`src/rtl/vga_timing_pkg.sv`:
```
// Shared raster geometry for the VGA timing generator: 640x480@60 defaults,
// counter width and the per-axis total helper.
package vga_timing_pkg;

    localparam int CNT_W   = 11;
    localparam int CNT_MAX = (1 << CNT_W) - 1;

    typedef logic [CNT_W-1:0] cnt_t;

    localparam int DEF_H_VIS  = 640;
    localparam int DEF_H_FP   = 16;
    localparam int DEF_H_SYNC = 96;
    localparam int DEF_H_BP   = 48;
    localparam int DEF_V_VIS  = 480;
    localparam int DEF_V_FP   = 10;
    localparam int DEF_V_SYNC = 2;
    localparam int DEF_V_BP   = 33;

    function automatic int axis_total(input int sync_w, input int bp,
                                      input int vis, input int fp);
        return sync_w + bp + vis + fp;
    endfunction

endpackage

```
`src/rtl/vga_axis_counter.sv`:
```
// One raster axis: mod-TOTAL counter with enable, terminal count, and sync /
// active-window decode taken from the next count so flags line up with cnt.
module vga_axis_counter
    import vga_timing_pkg::*;
#(
    parameter int   SYNC_W = DEF_H_SYNC,
    parameter int   BP     = DEF_H_BP,
    parameter int   VIS    = DEF_H_VIS,
    parameter int   FP     = DEF_H_FP,
    parameter logic POL    = 1'b0
) (
    input  logic             clk,
    input  logic             rst,
    input  logic             en,
    output logic [CNT_W-1:0] cnt,
    output logic             tc,
    output logic             sync,
    output logic             active_next
);

    localparam int         TOTAL     = axis_total(SYNC_W, BP, VIS, FP);
    localparam logic [CNT_W-1:0] LAST      = CNT_W'(TOTAL - 1);
    localparam logic [CNT_W-1:0] SYNC_END  = CNT_W'(SYNC_W);
    localparam logic [CNT_W-1:0] VIS_START = CNT_W'(SYNC_W + BP);
    localparam logic [CNT_W-1:0] VIS_END   = CNT_W'(SYNC_W + BP + VIS);

    logic [CNT_W-1:0] cnt_next;

    assign tc = (cnt == LAST);

    always_comb begin
        cnt_next = cnt;
        if (en) begin
            cnt_next = tc ? '0 : cnt + CNT_W'(1);
        end
    end

    assign active_next = (cnt_next >= VIS_START) && (cnt_next < VIS_END);

    // Sync is registered from cnt_next, so it changes in the same cycle as cnt.
    always_ff @(posedge clk) begin
        if (rst) begin
            cnt  <= '0;
            sync <= POL;
        end else begin
            cnt  <= cnt_next;
            sync <= (cnt_next < SYNC_END) ? POL : ~POL;
        end
    end

endmodule

```
`src/rtl/vga_timing_gen.sv`:
```
// Raster timing generator: h/v counters, syncs, video_on and frame_start.
// Optional frame counter output enabled by defining VGA_FRAME_CNT_EN.
module vga_timing_gen
    import vga_timing_pkg::*;
#(
    parameter int   H_VIS  = DEF_H_VIS,
    parameter int   H_FP   = DEF_H_FP,
    parameter int   H_SYNC = DEF_H_SYNC,
    parameter int   H_BP   = DEF_H_BP,
    parameter int   V_VIS  = DEF_V_VIS,
    parameter int   V_FP   = DEF_V_FP,
    parameter int   V_SYNC = DEF_V_SYNC,
    parameter int   V_BP   = DEF_V_BP,
    parameter logic HS_POL = 1'b0,
    parameter logic VS_POL = 1'b0
`ifdef VGA_FRAME_CNT_EN
    ,
    parameter int   FRAME_W = 8
`endif
) (
    input  logic             clk,
    input  logic             rst,
    input  logic             pix_ce,
    output logic [CNT_W-1:0] h_cnt,
    output logic [CNT_W-1:0] v_cnt,
    output logic             hsync,
    output logic             vsync,
    output logic             video_on,
    output logic             frame_start,
    output logic [CNT_W-1:0] H_VISIBLE,
    output logic [CNT_W-1:0] H_BACK_PORCH,
    output logic [CNT_W-1:0] V_VISIBLE,
    output logic [CNT_W-1:0] V_BACK_PORCH
`ifdef VGA_FRAME_CNT_EN
    ,
    output logic [FRAME_W-1:0] frame_cnt
`endif
);

    localparam int H_TOTAL = axis_total(H_SYNC, H_BP, H_VIS, H_FP);
    localparam int V_TOTAL = axis_total(V_SYNC, V_BP, V_VIS, V_FP);

    if (H_TOTAL > CNT_MAX || V_TOTAL > CNT_MAX) begin : g_geom_check
        $error("vga_timing_gen: H_TOTAL/V_TOTAL exceed 11-bit counter range");
    end

    logic h_tc;
    logic v_tc;
    logic h_active_next;
    logic v_active_next;
    logic v_en;
    logic frame_wrap;

    assign v_en       = pix_ce & h_tc;
    assign frame_wrap = v_en & v_tc;

    vga_axis_counter #(
        .SYNC_W (H_SYNC),
        .BP     (H_BP),
        .VIS    (H_VIS),
        .FP     (H_FP),
        .POL    (HS_POL)
    ) u_h_axis (
        .clk         (clk),
        .rst         (rst),
        .en          (pix_ce),
        .cnt         (h_cnt),
        .tc          (h_tc),
        .sync        (hsync),
        .active_next (h_active_next)
    );

    vga_axis_counter #(
        .SYNC_W (V_SYNC),
        .BP     (V_BP),
        .VIS    (V_VIS),
        .FP     (V_FP),
        .POL    (VS_POL)
    ) u_v_axis (
        .clk         (clk),
        .rst         (rst),
        .en          (v_en),
        .cnt         (v_cnt),
        .tc          (v_tc),
        .sync        (vsync),
        .active_next (v_active_next)
    );

    // frame_start is high exactly while the counters first show (0,0).
    always_ff @(posedge clk) begin
        if (rst) begin
            video_on    <= 1'b0;
            frame_start <= 1'b0;
        end else begin
            video_on    <= h_active_next & v_active_next;
            frame_start <= frame_wrap;
        end
    end

`ifdef VGA_FRAME_CNT_EN
    always_ff @(posedge clk) begin
        if (rst) begin
            frame_cnt <= '0;
        end else if (frame_wrap) begin
            frame_cnt <= frame_cnt + FRAME_W'(1);
        end
    end
`else
    // Without the frame counter, frame_start alone marks frame boundaries.
`endif

    assign H_VISIBLE    = CNT_W'(H_VIS);
    assign H_BACK_PORCH = CNT_W'(H_SYNC + H_BP);
    assign V_VISIBLE    = CNT_W'(V_VIS);
    assign V_BACK_PORCH = CNT_W'(V_SYNC + V_BP);

endmodule

```
`config.mk`:
```
export PLATFORM = asap7
export DESIGN_NAME = vga_timing_gen
export DESIGN_NICKNAME = d
export VERILOG_FILES = /design/src/rtl/vga_timing_pkg.sv /design/src/rtl/vga_axis_counter.sv /design/src/rtl/vga_timing_gen.sv
export SDC_FILE = /design/constraint.sdc
export NUM_CORES = 1
export LEC_CHECK = 0
export BUFFER_PORTS_ARGS = -buffer_cell BUFx2_ASAP7_75t_R
export CORE_MARGIN = 2
export CORE_UTILIZATION = 51
export CORNER = BC
export CTS_CLUSTER_DIAMETER = 20
export DETAILED_ROUTE_END_ITERATION = 10
export GPL_TIMING_DRIVEN = 0
export PLACE_DENSITY = 0.83
export SLEW_MARGIN = 20
export SYNTH_ARGS = -nofsm -noshare
export SYNTH_HDL_FRONTEND = slang
export SYNTH_HIERARCHICAL = 1
export SYNTH_MINIMUM_KEEP_SIZE = 0
export SYNTH_SLANG_ARGS = --single-unit
```
`constraint.sdc`:
```
# times in ps, capacitances in fF
create_clock -name clk -period 362 [get_ports clk]
set_input_delay 18.1 -clock clk [delete_from_list [all_inputs] [get_ports clk]]
set_output_delay 18.1 -clock clk [all_outputs]
set_load 5 [all_outputs]
```
==> flow_summary_export.csv, run 1 <==
group,metric,value,unit
global_routing,grt_use_total,5.29,%
route,wl,544,µm
pwr,netSwitchingPower,59.7,µW
timing,tightest_slew,42.7,ps
status,outcome,"complete, no violations",
placement,globalplace.congestion,0.545,
cells_and_area,layout_commonest_cell,"BUFx2",
timing,tns,0,ps
pwr,power_leakage,21.6,nW
route,antenna_left,0,
logic_synthesis,ys_types,36,
die,io_pins,73,
die,num_rows,25,
timing,fin_crit,342,ps
pwr,power.share.clock,22.5,%
cells_and_area,mostFrequentLayoutCells,"BUFx2, INVx1, TIELOx1",
die,core_area,47.7,µm²
global_routing,grt_max_degree,14,
pwr,netSwitchingFraction,31.0,%
route,drtIter0Drc,33,
global_routing,grt-busiest-layer,"M3",
cells_and_area,area_delta_synth_final,21.6,%
cts,cts-root-buf,"BUFx2",
cts,cts_tree,"done",
pwr,seqPwrFrac,57.0,%
timing,slew_headroom,86.6,%
cells_and_area,antenna_cells,0,
pwr,combinationalPowerShare,20.5,%
cts,h-tree-depth,1,
critical_path,worstPathArrival,373,ps
critical_path,end_kind,"flop",
die,die_w,11.2,µm
critical_path,critPathKind,"flop to flop",
worst_hold_path,hold_class,"input pin to flop",
global_routing,overflow,0,
critical_path,crit_required,393,ps
logic_synthesis,yosysWarningCount,34,
route,first_pass_iters,3,
cells_and_area,drive_gt1_share,40.7,%
global_routing,use_m3,11.4,%
timing,fin_skew,2.96,ps
global_routing,groute.layer.m2.usage,9.94,%
timing,fmax,2.92,GHz
die,die_area,124,µm²
cells_and_area,finalNetCount,312,
timing,drv_slew,0,
timing,finalCritPeriodShare,94.6,%
route,drt-vias-per-instance,5.66,
global_routing,grt_pass1_wl,865,µm
logic_synthesis,seq_area_frac_synth,29.0,%
route,vias,2019,
route,wire_per_inst,1.52,µm
critical_path,cp_max_fo,10,
global_routing,gr-usage-m4,2.76,%
cts,clock-sinks,26,
critical_path,startpoint_type,"flop",
placement,placed_cell_area,31.4,µm²
cts,cts_buffers,3,
placement,dpl.hpwl,472,µm
cells_and_area,fin_area,31.7,µm²
cts,cts_buffer_depth,2,
logic_synthesis,syn_area,26.1,µm²
die,initial_utilization,54.7,%
run,maxCapViolations,0,
placement,numPortBuffers,28,
timing,rsz0062_at_grt,"no",
pwr,power_density,6060,mW/mm²
logic_synthesis,avgSynthCellArea,0.112,µm²
die,die_height,11.2,µm
logic_synthesis,yosys_most_used_dff,"DFFHQNx1",
logic_synthesis,synth_seq_cells,26,
logic_synthesis,async_flop_share,0,%
cts,clk_latency,36,ps
timing,finalHoldViolations,0,
timing,setup_viol,0,
cts,clk_pin_slew,31,ps
cts,cts_resized,0,
global_routing,grt_pass1_vias,1854,
pwr,p_int,133,µW
logic_synthesis,syn_inst,233,
route,drc,0,
pwr,ir_drop,1.43,mV
==> path summary, 6_finish.rpt <==
path	endpoint	depth (start not counted)	slack [ps]	from
hold / removal	u_h_axis/sync	3	3	rst
setup reg to reg	video_on	12	20	u_h_axis/cnt[6]
hold reg to reg	u_h_axis/cnt[9]	2	53	u_h_axis/cnt[9]
setup / recovery	video_on	12	20	u_h_axis/cnt[6]
==> synth_stat cells (2+ instances only) <==
cell type	n	share of area, %
BUFx2	46	13
INVx1	34	5.7
DFFHQNx1	26	29
AND3x1	13	4.4
XNOR2x2	13	8.0
NOR2x1	11	3.7
AND2x2	10	3.4
AND4x1	10	3.9
OR3x1	8	2.7
OR4x1	7	2.7
AO21x1	6	2.0
NAND2x1	6	2.0
OA21x2	6	2.3
AND5x1	4	1.8
AOI21x1	3	1.3
OA211x2	3	1.3
OR2x2	3	1.0
OR4x2	3	1.3
XNOR2x1	3	2.0
OAI21x1	2	0.89
==> stage by stage <==
stage	total power [mW]	hold slack, ps	worst slack (ps)	instances	util, %
after detailed placement	0.152	33.9	19.8	353	65.9
after floorplan	0.149	12.8	33.7	275	-
after global routing	0.198	3.08	12.0	357	66.5
after global placement	0.152	34.1	21.4	353	65.9
after CTS	0.192	2.91	21.2	357	66.5
final	0.192	3.42	19.5	357	66.5
==> power groups by stage <==
stage          sequential (mW)  clock [mW]  combinational (mW)
2_1_floorplan            0.114           0              0.0354
5_1_grt                  0.110      0.0468              0.0415
6_report                 0.110      0.0432              0.0395
4_1_cts                  0.110      0.0441              0.0385
3_3_place_gp             0.114           0              0.0383
3_5_place_dp             0.114           0              0.0383
==> layout make-up <==
cell class                      count  area (µm²)
Tap cell                           50        1.46
Buffer                             48        3.59
Timing Repair Buffer               29        2.11
Multi-Input combinational cell    122        13.3
Clock buffer                        3       0.219
Sequential cell                    26        7.58
Inverter                           35        1.55
Tie cell                           44        1.92
Fill cell                         293        16.0
==> metal layers <==
metal / vias to the layer above / routed length (µm)
M5: 0 / 26
M3: 147 / 272
M4: 46 / 59
M1: 823 / -
M6: 0 / 0
M2: 1003 / 186
M7: - / 0
==> repair_timing <==
| item | 4_1_cts | 5_1_grt |
|---|---|---|
| hold endpoints to repair | 3 | 0 |
| hold buffers | 1 | 0 |
| setup buffers | 0 | 0 |
==> logic make-up after synthesis <==
kind of cell | synth area share [%]
buffers and inverters | 19.7
and+or+nand+nor | 30.3
DFF | 29.0
AOI/OAI and AO/OA | 10.1
xor gates and xnor gates | 10.6
other | 0.335
==> critical path, cell delays in order (launching register included) <==
cell	delay, ps
DFFHQNx1	57
AND4x1	26
AND3x1	24
AND4x1	25
AND2x4	15
BUFx3	18
INVx1	13
OR4x2	40
OR5x1	39
XNOR2x1	21
OA221x2	25
AOI22x1	10
AND3x1	18
==> sequential cells by signal, indices dropped and copies added, names as in the netlist <==
register,count
u_v_axis/cnt,11
u_v_axis/sync,1
frame_start,1
u_h_axis/cnt,11
u_h_axis/sync,1
video_on,1
No activity file was read; power rests on OpenSTA's default activity.
==> inputs of run 2 (changes only) <==
- MAX_ROUTING_LAYER: default -> M5
==> run 2 against run 1 <==
Compared with the run above: count of clock-buffer cells in the layout unchanged; hold slack better by 0.26 ps; non-clock buffer count unchanged; maximum frequency about the same; via count down 0.35%; sequential cell count unchanged; sequential power about the same; die area unchanged; setup slack better by 0.23 ps; utilization unchanged; sequential share of layout area unchanged; first-iteration DRC count down 3.0%; largest cell class unchanged; largest power group unchanged.
==> flow_summary_export.csv, run 2 (synthesis results as in run 1) <==
group,metric,value,unit
cts,cts_buffers,3,
critical_path,cp_cell_sequence,"AND4x1 -> AND3x1 -> AND4x1 -> AND2x4 -> BUFx3 -> INVx1 -> OR4x2 -> OR5x1 -> XNOR2x1 -> OA221x2 -> AOI22x1 -> AND3x1",
global_routing,overflow,0,
pwr,ir_drop,1.43,mV
global_routing,gr-usage-m4,3.27,%
cts,cts.hold.buffers_added,1,
timing,finalHoldViolations,0,
placement,numPortBuffers,28,
worst_hold_path,hold_class,"input pin to flop",
pwr,netSwitchingFraction,31.0,%
cts,clk_pin_slew,30,ps
timing,setup_viol,0,
die,initial_utilization,54.7,%
timing,timing.hold.ws,3.68,ps
route,wire_per_inst,1.53,µm
cts,cts_buffer_depth,2,
critical_path,end_kind,"flop",
cells_and_area,reg_top3,"u_h_axis/cnt (11), u_v_axis/cnt (11)",
cells_and_area,mostFrequentLayoutCells,"BUFx2, INVx1, TIELOx1",
critical_path,slowest_stage,"DFFHQNx1",
cells_and_area,antenna_cells,0,
die,die_w,11.2,µm
critical_path,startpoint_type,"flop",
route,antenna_left,0,
timing,drv_slew,0,
die,io_pins,73,
die,num_rows,25,
route,first_pass_iters,2,
cells_and_area,finalNetCount,312,
global_routing,grt_pass1_wl,860,µm
cts,clock-sinks,26,
cts,cts-root-buf,"BUFx2",
cells_and_area,area_delta_synth_final,21.6,%
global_routing,use_m3,10.8,%
pwr,seqPwrFrac,57.0,%
critical_path,cp_max_fo,10,
global_routing,groute.layer.m2.usage,9.54,%
cts,cts_resized,0,
placement,globalplace.congestion,0.616,
critical_path,worstPathArrival,373,ps
cells_and_area,drive_gt1_share,40.7,%
pwr,p_int,133,µW
pwr,p_total,192,µW
die,core_area,47.7,µm²
global_routing,grt_pass1_vias,1866,
timing,fmax,2.92,GHz
cts,cts.repair_timing.setup_buffer_count,0,
pwr,combinationalPowerShare,20.5,%
route,drt-vias-per-instance,5.64,
global_routing,grt_use_total,6.88,%
critical_path,timing.rr.start,"u_h_axis/cnt[6]",
critical_path,max_stage_delay,57,ps
timing,tightest_slew,42.5,ps
pwr,netSwitchingPower,59.7,µW
route,wl,545,µm
route,vias,2012,
route,drc,0,
global_routing,grt-busiest-layer,"M3",
worst_hold_path,worstHoldStart,"rst",
status,outcome,"complete, no violations",
pwr,power_density,6060,mW/mm²
die,die_height,11.2,µm
die,die_area,124,µm²
cts,h-tree-depth,1,
timing,rsz0062_at_grt,"no",
timing,slew_headroom,86.7,%
pwr,power.share.clock,22.4,%
critical_path,critPathKind,"flop to flop",
cts,clk_latency,37,ps
timing,fin_crit,342,ps
critical_path,startpoint,"u_h_axis/cnt[6]",
critical_path,crit_required,393,ps
cells_and_area,layout_commonest_cell,"BUFx2",
global_routing,grt_max_degree,14,
timing,tns,0,ps
placement,dpl.hpwl,472,µm
route,drtIter0Drc,32,
run,maxCapViolations,0,
pwr,power_leakage,21.6,nW
timing,finalCritPeriodShare,94.5,%
timing,fin_skew,3.19,ps
cts,cts_tree,"done",
-- run 2: cell counts in the layout (fill, tap and decap cells not counted) --
No cell type changed its count.
-- run 2: cell type report --
type	count	area, µm²
plain buffers	48	3.59
clock buffers	3	0.219
fillers	293	16.0
inverters	35	1.55
multi-input cells	122	13.3
flip-flops and latches	26	7.58
well taps	50	1.46
tie cells	44	1.92
repair buffers	29	2.11
-- run 2: path summary, 6_finish.rpt --
kind                           to  slack (ps)  cells past startpoint
setup / recovery         video_on          20                     12
hold / removal      u_h_axis/sync           4                      3
setup reg to reg         video_on          20                     12
hold reg to reg   u_h_axis/cnt[9]          53                      2
-- run 2: stage by stage --
stage	area [µm²]	util [%]	std cells	setup WS, ps
2_1_floorplan	27.9	-	275	33.7
3_3_place_gp	31.4	65.9	353	21.4
3_5_place_dp	31.4	65.9	353	19.7
4_1_cts	31.7	66.5	357	21.1
5_1_grt	31.7	66.5	357	12.0
6_report	31.7	66.5	357	19.8
-- run 2: power by group through the flow --
stage               combinational, mW  clock (mW)  sequential (mW)
finish                         0.0395      0.0432            0.110
floorplan                      0.0354           0            0.114
detailed placement             0.0383           0            0.114
CTS                            0.0385      0.0441            0.110
global placement               0.0383           0            0.114
global route                   0.0415      0.0468            0.110
-- run 2: worst max-delay path, delay by kind of cell (launching register included) --
kind	cells	cell delay, ps
AO/OA/AOI/OAI	2	35
XOR/XNOR	1	21
buffers and inverters	2	31
flip-flops	1	57
AND/OR/NAND/NOR	7	189
-- run 2: routing by layer --
layer | routed length, µm | part of all wire [%] | vias up
M3 | 260 | 48 | 138
M6 | 0 | 0 | 0
M4 | 64 | 12 | 44
M7 | 0 | 0 | -
M5 | 38 | 7.0 | 0
M2 | 181 | 33 | 1007
M1 | - | - | 823
==> inputs of run 3 (changes only) <==
- PLACE_DENSITY: 0.83 -> 0.81
==> run 3 against run 2 <==
Compared with the run above: register-to-register slack about the same; largest cell class unchanged; sequential power is essentially flat; non-clock buffer count stayed put; power increased by 4.6%; sequential cell count unchanged; final cell count grew 0.28%; utilization is 0.24 points higher; final area rose by 0.37%; critical path depth unchanged.
==> flow_summary_export.csv, run 3 (synthesis results as in run 1) <==
group,metric,value,unit
status,outcome,"complete, no violations",
cells_and_area,layout_commonest_cell,"BUFx2",
critical_path,startpoint_type,"flop",
pwr,combinationalPowerShare,19.6,%
timing,fin_skew,3.94,ps
pwr,power.share.clock,25.9,%
pwr,netSwitchingFraction,30.7,%
cts,h-tree-depth,1,
pwr,netSwitchingPower,61.8,µW
placement,post-place-ws,21.2,ps
timing,fin_ws,20.4,ps
pwr,power_density,6320,mW/mm²
pwr,p_int,139,µW
placement,dp.cells,353,
placement,globalplace.congestion,0.637,
pwr,p_total,201,µW
route,drt-vias-per-instance,5.54,
pwr,ir_drop,1.72,mV
cts,cts.repair_timing.setup_buffer_count,0,
cells_and_area,reg_top3,"u_h_axis/cnt (11), u_v_axis/cnt (11)",
cells_and_area,mostFrequentLayoutCells,"BUFx2, INVx1, TIELOx1",
cts,cts_buffers,3,
timing,finalHoldViolations,0,
critical_path,end_kind,"flop",
run,maxCapViolations,0,
route,drt-m2-wl,162,µm
pwr,power_leakage,21.6,nW
timing,tns,0,ps
cts,clock-sinks,26,
timing,finalCritPeriodShare,94.4,%
route,wire_per_inst,1.50,µm
cts,cts_buffer_depth,2,
global_routing,grt_max_degree,15,
cells_and_area,finalNetCount,312,
cells_and_area,fill_cells,294,
cells_and_area,antenna_cells,0,
cells_and_area,multi_input_comb_area,13.3,µm²
placement,numPortBuffers,28,
global_routing,grt_pass1_wl,829,µm
route,drc,0,
timing,setup_viol,0,
cts,clk_latency,39,ps
critical_path,cp_max_fo,10,
die,die_height,11.2,µm
timing,fmax,2.93,GHz
route,wl_m3,250,µm
critical_path,crit_required,395,ps
timing,fin_crit,342,ps
die,io_pins,73,
placement,dpl.hpwl,463,µm
cells_and_area,final-seq-area,7.58,µm²
route,vias,1983,
die,initial_utilization,54.7,%
critical_path,critPathKind,"flop to flop",
route,antenna_left,0,
die,num_rows,25,
route,first_pass_iters,4,
cells_and_area,area_delta_synth_final,22.0,%
cells_and_area,drive_gt1_share,40.9,%
cells_and_area,final_cells,358,
global_routing,overflow,0,
worst_hold_path,hold_class,"input pin to flop",
global_routing,grt_pass1_vias,1823,
die,die_w,11.2,µm
die,core_area,47.7,µm²
cts,cts-root-buf,"BUFx2",
timing,tightest_slew,42.3,ps
pwr,seqPwrFrac,54.6,%
route,wl_m4,75,µm
critical_path,worstPathArrival,375,ps
global_routing,grt_use_total,6.73,%
timing,drv_slew,0,
cts,clk_pin_slew,34,ps
timing,timing.hold.ws,1.33,ps
route,drtIter0Drc,40,
die,die_area,124,µm²
cts,cts_tree,"done",
route,wl,536,µm
timing,slew_headroom,86.8,%
timing,rsz0062_at_grt,"no",
[run 3: repair_timing]
| item | in CTS | in global routing |
|---|---|---|
| setup endpoints to repair | 0 | 0 |
| endpoints found under the hold margin | 4 | 0 |
| gates resized for setup | 0 | 0 |
| hold buffers | 1 | 0 |
[run 3: area by class of cell]
class | count | area share, %
multi-input cells | 122 | 41.8
clock buffers | 4 | 1.05
flip-flops and latches | 26 | 23.8
repair buffers | 29 | 6.64
plain buffers | 48 | 11.3
inverters | 35 | 4.85
tie cells | 44 | 6.04
well taps | 50 | 4.58
[run 3: power by group through the flow]
stage | logic (mW) | clock network, mW | registers, mW
after floorplan | 0.0354 | 0 | 0.114
after global placement | 0.0383 | 0 | 0.114
after detailed placement | 0.0383 | 0 | 0.114
after CTS | 0.0385 | 0.0526 | 0.110
after global routing | 0.0414 | 0.0552 | 0.110
final | 0.0394 | 0.0520 | 0.110
[run 3: path summary, 6_finish.rpt]
path	from	endpoint	slack (ps)	depth (start not counted)
hold / removal	rst	u_h_axis/sync	1	3
setup / recovery	u_h_axis/cnt[6]	video_on	20	12
hold reg to reg	u_h_axis/cnt[9]	u_h_axis/cnt[9]	54	2
setup reg to reg	u_h_axis/cnt[6]	video_on	20	12
[run 3: metrics by stage]
stage / cell area, µm² / utilization [%]
after floorplan: 27.9 / -
after global placement: 31.4 / 65.9
after detailed placement: 31.4 / 65.9
after CTS: 31.9 / 66.7
after global routing: 31.9 / 66.7
final: 31.9 / 66.7
[run 3: critical path, stage by stage (launching register included)]
cell	delay (ps)
DFFHQNx1	58
AND4x1	26
AND3x1	24
AND4x1	25
AND2x4	15
BUFx3	18
INVx1	13
OR4x2	41
OR5x1	38
XNOR2x1	21
OA221x2	26
AOI22x1	10
AND3x1	19
[run 3: layer usage]
layer	part of all wire (%)	GRT usage, %	vias up
M7	0	-	-
M6	0	-	0
M5	8.8	2.70	0
M4	14	3.63	49
M3	47	10.3	153
M2	30	8.82	957
M1	-	-	824
